==> src/rtl/rvx_bus_copier.sv <==
// Block copier that masters the RVX IO request/response bus, moving whole
// 32-bit words from a source range to a destination range with a response timeout.
module rvx_bus_copier #(
    parameter int TIMEOUT_CYCLES = 255,
    parameter int COUNT_WIDTH    = 16
) (
    input  logic                   clock,
    input  logic                   reset,
    input  logic                   start,
    input  logic [31:0]            src_address,
    input  logic [31:0]            dst_address,
    input  logic [COUNT_WIDTH-1:0] word_count,
    output logic                   busy,
    output logic                   done,
    output logic                   error,
    output logic [COUNT_WIDTH-1:0] words_done,
    output logic [31:0]            rw_address,
    input  logic [31:0]            read_data,
    output logic                   read_request,
    input  logic                   read_response,
    output logic [31:0]            write_data,
    output logic [3:0]             write_strobe,
    output logic                   write_request,
    input  logic                   write_response
);

    typedef enum logic [2:0] {
        IDLE    = 3'd0,
        RD_REQ  = 3'd1,
        RD_WAIT = 3'd2,
        WR_REQ  = 3'd3,
        WR_WAIT = 3'd4,
        FINISH  = 3'd5
    } state_t;

    state_t                 state;
    state_t                 state_nx;
    logic [31:0]            src_cur;
    logic [31:0]            dst_cur;
    logic [COUNT_WIDTH-1:0] count_lat;
    logic [15:0]            tmo_cnt;
    logic                   misaligned;
    logic                   last_word;
    logic                   tmo_hit;

    assign misaligned = (src_address[1:0] != 2'b00) || (dst_address[1:0] != 2'b00);
    assign last_word  = (words_done + COUNT_WIDTH'(1)) == count_lat;
    // A response in the final wait cycle is checked first, so it beats the timeout.
    assign tmo_hit    = tmo_cnt == 16'(TIMEOUT_CYCLES - 1);

    always_ff @(posedge clock) begin
        if (reset) begin
            state <= IDLE;
        end else begin
            state <= state_nx;
        end
    end

    always_comb begin
        state_nx = state;
        case (state)
            IDLE: begin
                if (start) begin
                    if (misaligned || (word_count == '0)) begin
                        state_nx = FINISH;
                    end else begin
                        state_nx = RD_REQ;
                    end
                end
            end
            RD_REQ:  state_nx = RD_WAIT;
            RD_WAIT: begin
                if (read_response) begin
                    state_nx = WR_REQ;
                end else if (tmo_hit) begin
                    state_nx = FINISH;
                end
            end
            WR_REQ:  state_nx = WR_WAIT;
            WR_WAIT: begin
                if (write_response) begin
                    state_nx = last_word ? FINISH : RD_REQ;
                end else if (tmo_hit) begin
                    state_nx = FINISH;
                end
            end
            FINISH:  state_nx = IDLE;
            default: state_nx = IDLE;
        endcase
    end

    always_comb begin
        busy          = 1'b0;
        done          = 1'b0;
        rw_address    = 32'h0;
        read_request  = 1'b0;
        write_request = 1'b0;
        write_strobe  = 4'b0000;
        case (state)
            RD_REQ: begin
                busy         = 1'b1;
                read_request = 1'b1;
                rw_address   = src_cur;
            end
            RD_WAIT: begin
                busy       = 1'b1;
                rw_address = src_cur;
            end
            WR_REQ: begin
                busy          = 1'b1;
                write_request = 1'b1;
                write_strobe  = 4'b1111;
                rw_address    = dst_cur;
            end
            WR_WAIT: begin
                busy         = 1'b1;
                write_strobe = 4'b1111;
                rw_address   = dst_cur;
            end
            FINISH:  done = 1'b1;
            default: ;
        endcase
    end

    // Address and length registers carry no reset; they are only observed outside IDLE.
    always_ff @(posedge clock) begin
        case (state)
            IDLE: begin
                if (start) begin
                    src_cur   <= src_address;
                    dst_cur   <= dst_address;
                    count_lat <= word_count;
                end
            end
            WR_WAIT: begin
                if (write_response) begin
                    src_cur <= src_cur + 32'd4;
                    dst_cur <= dst_cur + 32'd4;
                end
            end
            default: ;
        endcase
    end

    always_ff @(posedge clock) begin
        if (reset) begin
            error      <= 1'b0;
            words_done <= '0;
            write_data <= 32'h0;
            tmo_cnt    <= 16'h0;
        end else begin
            case (state)
                IDLE: begin
                    if (start) begin
                        error      <= misaligned;
                        words_done <= '0;
                    end
                end
                RD_REQ: tmo_cnt <= 16'h0;
                RD_WAIT: begin
                    if (read_response) begin
                        write_data <= read_data;
                    end else if (tmo_hit) begin
                        error <= 1'b1;
                    end else begin
                        tmo_cnt <= tmo_cnt + 16'd1;
                    end
                end
                WR_REQ: tmo_cnt <= 16'h0;
                WR_WAIT: begin
                    if (write_response) begin
                        words_done <= words_done + COUNT_WIDTH'(1);
                    end else if (tmo_hit) begin
                        error <= 1'b1;
                    end else begin
                        tmo_cnt <= tmo_cnt + 16'd1;
                    end
                end
                default: ;
            endcase
        end
    end

endmodule
==> config.mk <==
export PLATFORM = asap7
export DESIGN_NAME = rvx_bus_copier
export DESIGN_NICKNAME = d
export VERILOG_FILES = /design/src/rtl/rvx_bus_copier.sv
export SDC_FILE = /design/constraint.sdc
export NUM_CORES = 1
export LEC_CHECK = 0
export ABC_AREA = 1
export ABC_CLOCK_PERIOD_IN_PS = 638
export BUFFER_PORTS_ARGS = -buffer_cell BUFx4_ASAP7_75t_R
export CAP_MARGIN = 20
export CORE_UTILIZATION = 57
export CORNER = WC
export DETAILED_ROUTE_END_ITERATION = 8
export PLACE_DENSITY = 0.83
export SLEW_MARGIN = 30
export SYNTH_ARGS = -nofsm -noshare
export SYNTH_HDL_FRONTEND = slang
export SYNTH_SLANG_ARGS = --single-unit
export TNS_END_PERCENT = 1
==> constraint.sdc <==
# times in ps, capacitances in fF
create_clock -name clock -period 638 [get_ports clock]
set_input_delay 31.9 -clock clock [delete_from_list [all_inputs] [get_ports clock]]
set_output_delay 31.9 -clock clock [all_outputs]
set_load 3 [all_outputs]
==> asap7_excerpts/config.mk <==
# Some lines of asap7/config.mk
# The design's config.mk overrides what is set with ?=.
export DONT_USE_CELLS          = *x1p*_ASAP7* *xp*_ASAP7*
export DONT_USE_CELLS          += SDF* ICG*
export MIN_ROUTING_LAYER       ?= M2
export MIN_CLK_ROUTING_LAYER   ?= M4
export MAX_ROUTING_LAYER       ?= M7
==> asap7_excerpts/tech.lef <==
# Some lines of asap7/lef/asap7_tech_1x_201209.lef
LAYER M2
  TYPE ROUTING ;
  DIRECTION HORIZONTAL ;
  WIDTH 0.018 ;
  PITCH 0.045 0.036 ;
END M2
LAYER M3
  TYPE ROUTING ;
  DIRECTION VERTICAL ;
  PITCH 0.036 ;
  WIDTH 0.018 ;
END M3
LAYER M4
  TYPE ROUTING ;
  DIRECTION HORIZONTAL ;
  PITCH 0.048 ;
  WIDTH 0.024 ;
END M4
LAYER M5
  TYPE ROUTING ;
  DIRECTION VERTICAL ;
  PITCH 0.048 ;
  WIDTH 0.024 ;
END M5
LAYER M6
  TYPE ROUTING ;
  DIRECTION HORIZONTAL ;
  PITCH 0.064 ;
  WIDTH 0.032 ;
END M6
LAYER M7
  TYPE ROUTING ;
  DIRECTION VERTICAL ;
  PITCH 0.064 ;
  WIDTH 0.032 ;
  TYPE ROUTING ;
  DIRECTION VERTICAL ;
END M7
# Some lines of asap7/lef/asap7sc7p5t_28_R_1x_220121a.lef
SITE asap7sc7p5t
  CLASS CORE ;
  SIZE 0.054 BY 0.270 ;
END asap7sc7p5t
==> asap7_excerpts/setRC.tcl <==
# Some lines of asap7/setRC.tcl
# kohm/um and fF/um, for estimates until the routed wires are extracted.
set_layer_rc -layer M2 -resistance 4.62311E-02 -capacitance 1.84542E-01
set_layer_rc -layer M3 -resistance 3.63251E-02 -capacitance 1.53955E-01
set_layer_rc -layer M4 -resistance 2.03083E-02 -capacitance 1.89434E-01
set_layer_rc -layer M5 -resistance 1.93005E-02 -capacitance 1.71593E-01
set_layer_rc -layer M6 -resistance 1.18619E-02 -capacitance 1.76146E-01
set_layer_rc -layer M7 -resistance 1.25311E-02 -capacitance 1.47030E-01
set_wire_rc -signal -resistance 3.23151E-02 -capacitance 1.73323E-01
set_wire_rc -clock -resistance 5.13971E-02 -capacitance 1.44549E-01
==> asap7_excerpts/cells.lib <==
/* Parts of the Liberty data used for synthesis and timing (excerpt, values as in the source). It
   holds, for a selection of cell families, the type with the most instances after synthesis of run
   1. It also covers part of the worst setup path after synthesis of run 1. Delay tables are given
   for some arcs of that path. Units and nominal conditions, the same in each file, are given once.
   Other cells, attributes and tables are omitted. */
/* asap7/lib/NLDM/asap7sc7p5t_INVBUF_RVT_SS_nldm_220122.lib.gz */
library (asap7sc7p5t_INVBUF_RVT_SS_nldm_211120) {
  delay_model : table_lookup;
  capacitive_load_unit (1,ff);
  leakage_power_unit : "1pW";
  time_unit : "1ps";
  voltage_unit : "1V";
  input_threshold_pct_fall : 50;
  input_threshold_pct_rise : 50;
  nom_temperature : 100;
  nom_voltage : 0.63;
  output_threshold_pct_fall : 50;
  output_threshold_pct_rise : 50;
  slew_lower_threshold_pct_fall : 10;
  slew_lower_threshold_pct_rise : 10;
  slew_upper_threshold_pct_fall : 90;
  slew_upper_threshold_pct_rise : 90;
  operating_conditions (PVT_0P63V_100C) {
    process : 1;
    temperature : 100;
    voltage : 0.63;
  }
  cell (BUFx2_ASAP7_75t_R) {
    area : 0.0729;
    leakage_power () {
      value : 1885.9;
    }
    pin (Y) {
      direction : output;
      function : "A";
    }
    pin (A) {
      direction : input;
      capacitance : 0.5065;
    }
  }
  cell (INVx1_ASAP7_75t_R) {
    area : 0.04374;
    leakage_power () {
      value : 707.158;
    }
    pin (Y) {
      direction : output;
      function : "!A";
    }
    pin (A) {
      direction : input;
      capacitance : 0.578766;
    }
  }
}
/* asap7/lib/NLDM/asap7sc7p5t_SEQ_RVT_SS_nldm_220123.lib */
library (asap7sc7p5t_SEQ_RVT_SS_nldm_220123) {
  cell (DFFHQNx1_ASAP7_75t_R) {
    area : 0.2916;
    leakage_power () {
      value : 3148.24;
    }
    pin (QN) {
      direction : output;
      function : "IQN";
    }
    pin (CLK) {
      direction : input;
      capacitance : 0.446638;
    }
    pin (D) {
      direction : input;
      capacitance : 0.524726;
    }
    ff (IQN,IQNN) {
      clocked_on : "CLK";
      next_state : "!D";
    }
  }
}
/* asap7/lib/NLDM/asap7sc7p5t_SIMPLE_RVT_SS_nldm_211120.lib.gz */
library (asap7sc7p5t_SIMPLE_RVT_SS_nldm_211120) {
  lu_table_template (delay_template_7x7_x1) {
    variable_1 : input_net_transition;
    variable_2 : total_output_net_capacitance;
  }
  cell (AND2x2_ASAP7_75t_R) {
    area : 0.08748;
    pin (Y) {
      direction : output;
      function : "(A * B)";
      timing () {
        related_pin : "B";
        timing_sense : positive_unate;
        timing_type : combinational;
        cell_fall (delay_template_7x7_x1) {
          index_1 ("5, 10, 20, 40, 80, 160, 320");
          index_2 ("1.44, 2.88, 5.76, 11.52, 23.04, 46.08, 92.16");
          values ( \
            "28.4799, 33.1928, 41.1152, 55.6228, 83.7529, 139.663, 251.243", \
            "30.1334, 34.8366, 42.7967, 57.3146, 85.4659, 141.352, 252.937", \
            "33.7086, 38.4094, 46.3877, 60.9097, 89.1309, 145.002, 256.54", \
            "40.9098, 45.5245, 53.4123, 67.8477, 96.0312, 151.862, 263.44", \
            "52.0512, 57.0897, 65.2995, 79.9126, 107.983, 163.351, 274.894", \
            "67.3305, 72.7524, 81.4372, 96.4364, 124.595, 180.207, 290.629", \
            "87.5312, 93.6967, 103.125, 118.586, 147.11, 203.057, 314.595" \
          );
        }
      }
    }
    pin (A) {
      direction : input;
      capacitance : 0.447496;
    }
    pin (B) {
      direction : input;
      capacitance : 0.490388;
    }
  }
  cell (NAND2x1_ASAP7_75t_R) {
    area : 0.08748;
    leakage_power () {
      value : 1019.9;
    }
    pin (Y) {
      direction : output;
      function : "(!A) + (!B)";
    }
    pin (A) {
      direction : input;
      capacitance : 0.924899;
    }
    pin (B) {
      direction : input;
      capacitance : 0.924444;
    }
  }
  cell (NAND2x2_ASAP7_75t_R) {
    area : 0.1458;
    pin (Y) {
      direction : output;
      function : "(!A) + (!B)";
      timing () {
        related_pin : "B";
        timing_sense : negative_unate;
        timing_type : combinational;
        cell_fall (delay_template_7x7_x1) {
          index_1 ("5, 10, 20, 40, 80, 160, 320");
          index_2 ("1.44, 2.88, 5.76, 11.52, 23.04, 46.08, 92.16");
          values ( \
            "9.21725, 12.5291, 18.8597, 31.5327, 56.8302, 107.383, 208.435", \
            "10.9259, 14.2181, 20.6181, 33.2933, 58.5774, 109.14, 210.276", \
            "13.8464, 17.4987, 23.9014, 36.5206, 61.8647, 112.314, 213.24", \
            "17.7914, 22.8616, 30.7435, 43.6297, 68.6859, 118.899, 220.046", \
            "22.7876, 29.7979, 40.5806, 56.8389, 82.6323, 133.082, 233.875", \
            "28.6457, 38.2814, 53.3869, 76.0284, 109.18, 160.204, 261.808", \
            "35.0724, 48.1338, 69.0959, 100.11, 145.149, 214.26, 319.426" \
          );
        }
      }
    }
    pin (A) {
      direction : input;
      capacitance : 1.79122;
    }
    pin (B) {
      direction : input;
      capacitance : 1.91095;
    }
  }
}
; ---- Use of the excerpt's cells after synthesis of run 1
[synth_cell_usage]
columns = cell_type, n, area_um2
row1 = INVx1, 170, 7.436
row2 = DFFHQNx1, 148, 43.157
row3 = NAND2x1, 132, 11.547
row4 = BUFx2, 81, 5.905
row5 = AND2x2, 45, 3.937
row6 = NAND2x2, 4, 0.583
row7 = types not in the excerpt (31), 542, 59.705
row8 = all cells, 1122, 132.270

; ---- Worst setup path after synthesis of run 1, arc by arc
; No wires, ideal clock.
[synth_launch]
path_kind = reg2reg
launch_clk_at_ps = 0.0
[synth_arcs]
columns = cell_type, pins, edge_in_out, input_transition_ps, fanout, load_cap_fF, cell_delay_ps
row1 = DFFHQNx1, CLK to QN, rise to fall, 0.0, 8, 5.17, 103.6
row2 = INVx3, A to Y, fall to rise, 76.2, 6, 3.57, 31.1
row3 = AND3x1, A to Y, rise to rise, 37.7, 1, 1.12, 44.8
row4 = BUFx6f, A to Y, rise to rise, 27.0, 8, 7.20, 33.8
row5 = NAND2x2, B to Y, rise to fall, 23.5, 8, 6.10, 25.8
row6 = AND2x2, A to Y, fall to fall, 34.7, 2, 1.04, 39.0
row7 = AND2x2, B to Y, fall to fall, 13.9, 1, 1.17, 30.6
row8 = OAI21x1, B to Y, fall to rise, 14.3, 10, 10.09, 42.2
row9 = NOR2x2, B to Y, rise to fall, 155.8, 6, 3.92, 53.6
row10 = AND3x4, A to Y, fall to fall, 55.5, 3, 2.32, 51.8
row11 = AND2x2, B to Y, fall to fall, 17.5, 1, 1.81, 34.0
row12 = NOR2x2, A to Y, fall to rise, 17.4, 1, 0.52, 14.5
[synth_path_end]
arrival_ps = 505.0
t_required_ps = 608.0
setup_slack_ps = 103.0

==> impl_metrics.json, run 1 <==
{
  "drt-initial-drc-count": 240,
  "synth_most_common_cell": "INVx1",
  "n_antenna_cell": 0,
  "grt_pass1_wl_um": 5107,
  "area_growth_pct": 32.39,
  "combPwrFrac": 0.528,
  "synthTopCellsByCount": "INVx1 (170), DFFHQNx1 (148), NAND2x1 (132)",
  "dr.pass1.iters": 6,
  "drive_gt1_frac": 0.4132,
  "grt_usage": 0.1300,
  "synth_cell_types": 37,
  "yosysWarnings": 1,
  "gp_congestion": 0.5659,
  "relSlewSlack": 0.3288,
  "finalClockSkew_ps": 12.59,
  "yosysSeqAreaShare": 0.3263,
  "fmax_mhz": 1652,
  "drc": 0,
  "layout_setup_ws_ps": 32.57,
  "p_per_area_nw_per_um2": 7660,
  "vias_per_cell": 6.901,
  "cts_tree": "done",
  "p_leak_nw": 2288,
  "synth_top_area_frac": 0.3263,
  "peakVddDrop_v": 0.005420,
  "dp.cells": 1366,
  "synth_nets": 1239,
  "power.clock.fraction": 0.160,
  "drv_cap": 0,
  "fin_util": 0.7632,
  "preCtsSetupSlack_ps": 87.14,
  "synth_area_leader_cell": "DFFHQNx1",
  "netlist_area_um2": 132.3,
  "finalCritPeriodShare": 0.9489,
  "grt_max_degree": 66,
  "dieArea_um2": 297.0,
  "synthTopCellsByArea": "DFFHQNx1 (33%), NAND2x1 (8.7%), OAI21x1 (6.2%)",
  "clkSlewWorstSetupHoldPaths_ps": 26,
  "syn_avg_cell_area_um2": 0.1179,
  "rows": 56,
  "finalSetupViolCount": 0,
  "power.net_switching_mw": 0.5557,
  "tightestPinTransition_ps": 214.8,
  "tns_ps": 0,
  "async_reset_ff_frac": 0,
  "crit_required_ps": 606,
  "layout_min_cycle_time_ps": 605.4,
  "syn_inst": 1122,
  "die_h_um": 17.23,
  "worstSetupStartpointType": "flop",
  "stdcell_count": 1622,
  "numClockSinks": 148,
  "ys_ff_latch": 148,
  "clock_path_buffers": 2,
  "rsz0062_at_grt": "no",
  "final_area_um2": 175.1,
  "die_w_um": 17.23,
  "p_int_mw": 0.7832,
  "num-nets-final": 1614,
  "hold_class": "primary input to flop",
  "crit_type": "flop to primary output",
  "total_power_mw": 1.341,
  "first_global_vias": 10610,
  "route.vias.total": 11190,
  "overflow": 0,
  "io-pin-count": 206,
  "outcome": "finished, final reports clean",
  "arrival_ps": 574,
  "ys.flop_type": "DFFHQNx1",
  "finalWirelength_um": 3225,
  "numPortBuffers": 205,
  "clock_latency_ps": 129,
  "power_frac_seq": 0.312,
  "initial_utilization": 0.5765,
  "dp_hpwl_um": 2197,
  "drv_slew": 0,
  "htreeDepth": 4,
  "antenna_left": 0,
  "wl_per_cell_um": 1.988,
  "hold_viol": 0,
  "holdWs_ps": 4.050,
  "dpl_cell_area_um2": 151.4,
  "p_sw_frac": 0.4143,
  "root_buffer": "BUFx4",
  "numCtsBuffers": 17,
  "core_area_um2": 229.4,
  "endpoint_kind": "primary output",
  "cp_max_fo": 27
}
==> final cells by class <==
| class | count | area, um2 |
|---|---|---|
| Sequential cell | 148 | 43.16 |
| Clock buffer | 18 | 3.805 |
| Inverter | 173 | 7.727 |
| Multi-Input combinational cell | 714 | 75.03 |
| Fill cell | 1068 | 54.33 |
| Timing Repair Buffer | 443 | 39.12 |
| Tap cell | 112 | 3.266 |
| Clock inverter | 14 | 3.003 |
==> sequential cells by signal, summed over array words and instances (netlist names) <==
signal and flops:
src_cur 32, write_data 32, error 1, count_lat 16, state 3, tmo_cnt 16
words_done 16, dst_cur 32
==> metal layers <==
layer | GRT usage | vias up | routed length, um
M5 | 0.03369 | 0 | 125
M2 | 0.2886 | 5841 | 1137
M7 | 0 | - | 0
M1 | - | 4447 | -
M4 | 0.03229 | 148 | 305
M6 | 0 | 0 | 0
M3 | 0.2754 | 757 | 1656
==> final timing paths <==
| kind | start | end | slack, ps | depth (start not counted) |
|---|---|---|---|---|
| worst min-delay path | dst_address[5] | dst_cur[5] | 4 | 4 |
| worst min register to register | src_cur[18] | src_cur[18] | 79 | 1 |
| worst max-delay path | state[1] | rw_address[26] | 33 | 7 |
| worst max register to register | state[0] | tmo_cnt[11] | 52 | 11 |
==> what timing repair did <==
item                       in CTS  in global routing
setup buffers                   0                  3
setup endpoints to repair      23                 23
hold buffers                  204                 15
pin swaps                       0                  1
hold endpoints to repair      119                 15
gates cloned                    0                  0
resized for setup               2                  1
==> critical path, stage by stage (launching register included) <==
cell	delay [ps]
DFFHQNx1	109
AND3x1	65
BUFx2	53
NOR2x1	30
INVx1	27
BUFx3	66
AO22x1	50
BUFx4	41
==> layout by cell type, fill, tap and decap left out, types with 4 or more instances in the layout <==
cell      count
AND2x2       45
AND3x1       45
AND4x1        4
AO21x1       70
AO22x1       40
AO32x1        7
AOI211x1      4
AOI21x1      52
AOI22x1      10
BUFx10       16
BUFx2       227
BUFx4       207
DFFHQNx1    148
INVx1       168
INVx3         4
NAND2x1     132
NAND2x2       4
NAND3x1       8
NOR2x1       74
NOR2x2        4
NOR3x1        6
OA211x2      37
OA21x2       25
OA22x2        4
OAI21x1      70
OAI22x1      12
OR3x1        18
OR4x1        12
XOR2x2       19
==> logic make-up after synthesis <==
family	Yosys count	share of synthesized area
buf+inv	260	0.1069
xor+xnor	21	0.02546
compound gates	331	0.2856
flops	148	0.3263
simple gates	362	0.2557
==> power groups by stage <==
stage	clock network (mW)	registers (mW)	logic, mW
2_1_floorplan	0	0.419	0.535
4_1_cts	0.215	0.419	0.692
3_3_place_gp	0	0.425	0.663
3_5_place_dp	0	0.426	0.668
5_1_grt	0.222	0.423	0.739
6_report	0.214	0.419	0.708
No activity file was read; power rests on OpenSTA's default activity.
==> run 2, diff against run 1 <==
Settings changed: RECOVER_POWER set to 50.
==> run 2 against run 1 <==
  * The run now ends with max-slew violations unresolved
  * Via count unchanged
  * Sequential power about the same
  * Global-route usage unchanged
  * Die area unchanged
  * Register-to-register slack about the same
  * Cell count unchanged
  * Non-clock buffer count unchanged
  * Critical path depth unchanged
  * Utilization about the same
  * First-iteration DRC count unchanged
  * Combinational power about the same
  * Critical path type unchanged
  * Highest routed layer unchanged
==> impl_metrics.json, run 2 (same netlist as run 1, synthesis figures left out) <==
{
  "outcome": "finished with violations",
  "violations": "max-slew violations",
  "overflow": 0,
  "rows": 56,
  "fmax_mhz": 1652,
  "vias_per_cell": 6.901,
  "grt_usage": 0.1300,
  "p_leak_nw": 2286,
  "crit_type": "flop to primary output",
  "largestRegisters": "dst_cur (32), src_cur (32), write_data (32)",
  "area_growth_pct": 32.33,
  "cp_slowest_cell": "DFFHQNx1",
  "drc": 0,
  "grt_max_degree": 66,
  "finalClockSkew_ps": 12.59,
  "crit_required_ps": 606,
  "layout_setup_ws_ps": 32.57,
  "drt-initial-drc-count": 240,
  "root_buffer": "BUFx4",
  "io-pin-count": 206,
  "tns_ps": 0,
  "drv_cap": 0,
  "dieArea_um2": 297.0,
  "route.vias.total": 11190,
  "path_buf_inv": 4,
  "drv_slew": 96,
  "finalWirelength_um": 3225,
  "stdcell_count": 1622,
  "wl_per_cell_um": 1.988,
  "p_per_area_nw_per_um2": 7679,
  "clkSlewWorstSetupHoldPaths_ps": 26,
  "finalSetupViolCount": 0,
  "dp_hpwl_um": 2197,
  "hold_viol": 0,
  "core_area_um2": 229.4,
  "first_global_vias": 10610,
  "peakVddDrop_v": 0.005326,
  "numCtsBuffers": 17,
  "numPortBuffers": 205,
  "layout_commonest_cell": "BUFx2",
  "layout_min_cycle_time_ps": 605.4,
  "crit_family": "buffers and inverters",
  "layout_common_cells": "BUFx2 (228), BUFx4 (207), INVx1 (168), DFFHQNx1 (148), NAND2x1 (132)",
  "clock_latency_ps": 129,
  "path_cells": "AND3x1 -> BUFx2 -> NOR2x1 -> INVx1 -> BUFx3 -> AO22x1 -> BUFx4",
  "clock_path_buffers": 2,
  "htreeDepth": 4,
  "initial_utilization": 0.5765,
  "preCtsSetupSlack_ps": 87.14,
  "dp.cells": 1366,
  "critPathMaxStageDelay_ps": 109,
  "antenna_left": 0,
  "tightestPinTransition_ps": 426.0,
  "fin_util": 0.7629,
  "grt_pass1_wl_um": 5107,
  "die_h_um": 17.23,
  "hold_class": "primary input to flop",
  "die_w_um": 17.23,
  "cts_tree": "done",
  "relSlewSlack": -0.3311,
  "arrival_ps": 574,
  "rsz0062_at_grt": "no",
  "finalCritPeriodShare": 0.9489,
  "gp_congestion": 0.5659,
  "numClockSinks": 148,
  "total_power_mw": 1.344,
  "dr.pass1.iters": 6,
  "num-nets-final": 1614,
  "cp_max_fo": 27,
  "drive_gt1_frac": 0.4132,
  "worstSetupStartpointType": "flop",
  "endpoint_kind": "primary output",
  "n_antenna_cell": 0
}
-- run 2: changes by cell type in the layout (fill, tap and decap cells not counted) --
cell,previous run,this run
BUFx2,227,228
BUFx3,3,4
BUFx5,3,1
-- run 2: layout make-up --
class	instances	area [um2]
Clock buffer	18	3.805
Clock inverter	14	3.003
Fill cell	1069	54.40
Inverter	173	7.727
Multi-Input combinational cell	714	75.03
Sequential cell	148	43.16
Tap cell	112	3.266
Timing Repair Buffer	443	39.05
-- run 2: timing repair --
| action | CTS | global route |
|---|---|---|
| hold buffers | 204 | 15 |
| hold endpoints to repair | 119 | 15 |
| gates cloned | 0 | 0 |
| setup endpoints to repair | 23 | 23 |
| pin swaps | 0 | 1 |
| setup buffers | 0 | 3 |
| resized for setup | 2 | 1 |
-- run 2: stage by stage --
stage	area, um2	hold WS (ps)
5_1_grt	175.0	0.01608
3_5_place_dp	151.4	75.26
4_1_cts	173.1	0.5570
3_3_place_gp	151.1	74.70
6_report	175.0	4.050
2_1_floorplan	132.3	41.43
-- run 2: final timing paths --
kind         cells past startpoint            from  slack, ps              to
min reg2reg                      1     src_cur[18]         79     src_cur[18]
max                              7        state[1]         33  rw_address[26]
max reg2reg                      8        state[1]         51     dst_cur[13]
min                              4  dst_address[5]          4      dst_cur[5]
-- run 2: metal layers --
metal	vias to the layer above	track usage	wire length [um]
M7	-	0	0
M4	148	0.03229	305
M3	757	0.2754	1656
M5	0	0.03369	125
M2	5841	0.2886	1137
M1	4447	-	-
M6	0	0	0
-- run 2: power by group --
part	leakage (nW)	internal, mW	switching, mW	total [mW]
sequential	420	0.354	0.0641	0.419
combinational	1760	0.320	0.389	0.711
clock	108	0.112	0.102	0.214
-- run 2: worst register-to-register path, delay by kind of cell, from the launching register on --
kind                   cells  stage delay [ps]
buffers and inverters      2              176
AO/OA/AOI/OAI              3              153
flip-flops                 1              109
AND/OR/NAND/NOR            3              127
==> run 3, diff against run 2 <==
Settings changed: CORE_UTILIZATION 57 to 58, CTS_BUF_LIST set to BUFx8_ASAP7_75t_R, PLACE_DENSITY 0.83 to 0.84.
==> run 3 against run 2 <==
  * Utilization shrank 3.3 points
  * Critical path type unchanged
  * Worst hold slack lost 0.36 ps
  * Worst setup slack gained 7.9 ps
  * Register-to-register slack gained 3 ps
  * Flip-flop and latch count is the same
  * Critical endpoint is now rw_address[27]
  * Wire length shrank 7.9%
  * The run still ends with max-slew violations unresolved
  * Cell count shrank 9.1%
  * Non-clock buffer count shrank 145
  * Total power shrank 4.5%
==> impl_metrics.json, run 3 (same netlist as run 1, synthesis figures left out) <==
{
  "layout_commonest_cell": "BUFx4",
  "core_area_um2": 223.7,
  "drt-initial-drc-count": 186,
  "cts_setup_buffers": 0,
  "hold_viol": 0,
  "root_buffer": "BUFx8",
  "drv_cap": 0,
  "layout_min_cycle_time_ps": 597.5,
  "cts_tree": "done",
  "numCtsBuffers": 17,
  "total_power_mw": 1.284,
  "dr.pass1.iters": 4,
  "initial_utilization": 0.5912,
  "finalWirelength_um": 2970,
  "antenna_left": 0,
  "first_global_vias": 9923,
  "endpoint_kind": "primary output",
  "overflow": 0,
  "rsz0062_at_grt": "no",
  "layout_common_cells": "BUFx4 (205), INVx1 (168), DFFHQNx1 (148), NAND2x1 (133), BUFx2 (84)",
  "peakVddDrop_v": 0.004589,
  "outcome": "finished with violations",
  "drive_gt1_frac": 0.3495,
  "path_cells": "INVx3 -> AND3x1 -> BUFx12 -> NOR2x1 -> INVx1 -> BUFx3 -> AO22x1 -> BUFx4",
  "tns_ps": 0,
  "route.vias.total": 10350,
  "relSlewSlack": -0.2873,
  "numClockSinks": 148,
  "clock_latency_ps": 93,
  "p_per_area_nw_per_um2": 7860,
  "dp.cells": 1370,
  "cp_max_fo": 51,
  "largestRegisters": "dst_cur (32), src_cur (32), write_data (32)",
  "num-nets-final": 1469,
  "regArea_um2": 43.16,
  "worstSetupStartpointType": "flop",
  "clock_path_buffers": 2,
  "multi_input_area_um2": 74.91,
  "stdcell_count": 1475,
  "wl_per_cell_um": 2.014,
  "tightestPinTransition_ps": 411.9,
  "fillers": 1169,
  "gp_congestion": 0.5694,
  "finalSetupViolCount": 0,
  "area_growth_pct": 23.51,
  "crit_required_ps": 606,
  "n_antenna_cell": 0,
  "die_h_um": 17.10,
  "finalCritPeriodShare": 0.9365,
  "numPortBuffers": 205,
  "die_w_um": 17.10,
  "drc": 0,
  "cp_slowest_cell": "DFFHQNx1",
  "grt_pass1_wl_um": 4798,
  "critPathMaxStageDelay_ps": 92,
  "crit_type": "flop to primary output",
  "dieArea_um2": 292.4,
  "arrival_ps": 566,
  "vias_per_cell": 7.018,
  "hold_class": "primary input to flop",
  "clkSlewWorstSetupHoldPaths_ps": 29,
  "grt_usage": 0.1233,
  "io-pin-count": 206,
  "htreeDepth": 4,
  "layout_setup_ws_ps": 40.50,
  "grt_max_degree": 66,
  "finalClockSkew_ps": 8.133,
  "fmax_mhz": 1674,
  "p_leak_nw": 2121,
  "dp_hpwl_um": 2231,
  "drv_slew": 66,
  "violations": "max-slew violations",
  "preCtsSetupSlack_ps": 61.38,
  "rows": 55
}
[run 3: cell types whose count changed in the layout (fill, tap and decap cells not counted), moves of 2 or more]
| cell | before | now |
|---|---|---|
| BUFx2 | 228 | 84 |
| BUFx3 | 4 | 2 |
| BUFx4 | 207 | 205 |
| BUFx8 | 0 | 17 |
| BUFx10 | 16 | 0 |
| BUFx6f | 2 | 5 |
| BUFx16f | 2 | 0 |
[run 3: path summary, 6_finish.rpt]
| path | depth (start not counted) | start | end | slack (ps) |
|---|---|---|---|---|
| max | 8 | state[2] | rw_address[27] | 40 |
| min | 4 | src_address[8] | src_cur[8] | 4 |
| max reg2reg | 9 | state[2] | src_cur[2] | 54 |
| min reg2reg | 1 | src_cur[18] | src_cur[18] | 79 |
[run 3: final cells by class]
class,count,area share
clock inverter,15,0.01892
timing repair buffer,298,0.1732
multi-input combinational,714,0.4585
tap,110,0.01963
clock buffer,17,0.01821
sequential,148,0.2642
inverter,173,0.04730
[run 3: where the power goes]
part	switching [mW]	internal, mW	leakage (nW)
clock	0.0987	0.0843	85.6
combinational	0.381	0.302	1610
sequential	0.0620	0.354	420
total	0.542	0.740	2120
[run 3: timing repair]
action | in CTS | in global routing
hold buffers | 71 | 2
setup endpoints to repair | 27 | 23
endpoints found under the hold margin | 74 | 2
resized for setup | 2 | 2
pin swaps | 0 | 0
gates cloned | 0 | 0
[run 3: critical path: cells and delay by family (launching register included)]
family	cells	cell delay, ps
buf+inv	5	228
simple gates	2	101
flops	1	92
compound gates	1	47
[run 3: metrics by stage]
step / instance area, um2 / utilization / hold WS, ps
after floorplan: 132.3 / - / 41.43
after global placement: 151.7 / 0.6779 / 74.62
after detailed placement: 152.0 / 0.6792 / 74.93
after CTS: 163.3 / 0.7297 / 0.3631
after global routing: 163.4 / 0.7302 / 0.2774
final: 163.4 / 0.7302 / 3.694
[run 3: per-layer routing]
| layer | wire, um | share of wire | GRT usage | vias to the layer above |
|---|---|---|---|---|
| M2 | 1087 | 0.37 | 0.2758 | 5462 |
| M1 | - | - | - | 4157 |
| M4 | 280 | 0.094 | 0.03265 | 142 |
| M5 | 111 | 0.037 | 0.03432 | 0 |
| M6 | 0 | 0 | 0 | 0 |
| M3 | 1491 | 0.50 | 0.2559 | 591 |
| M7 | 0 | 0 | 0 | - |
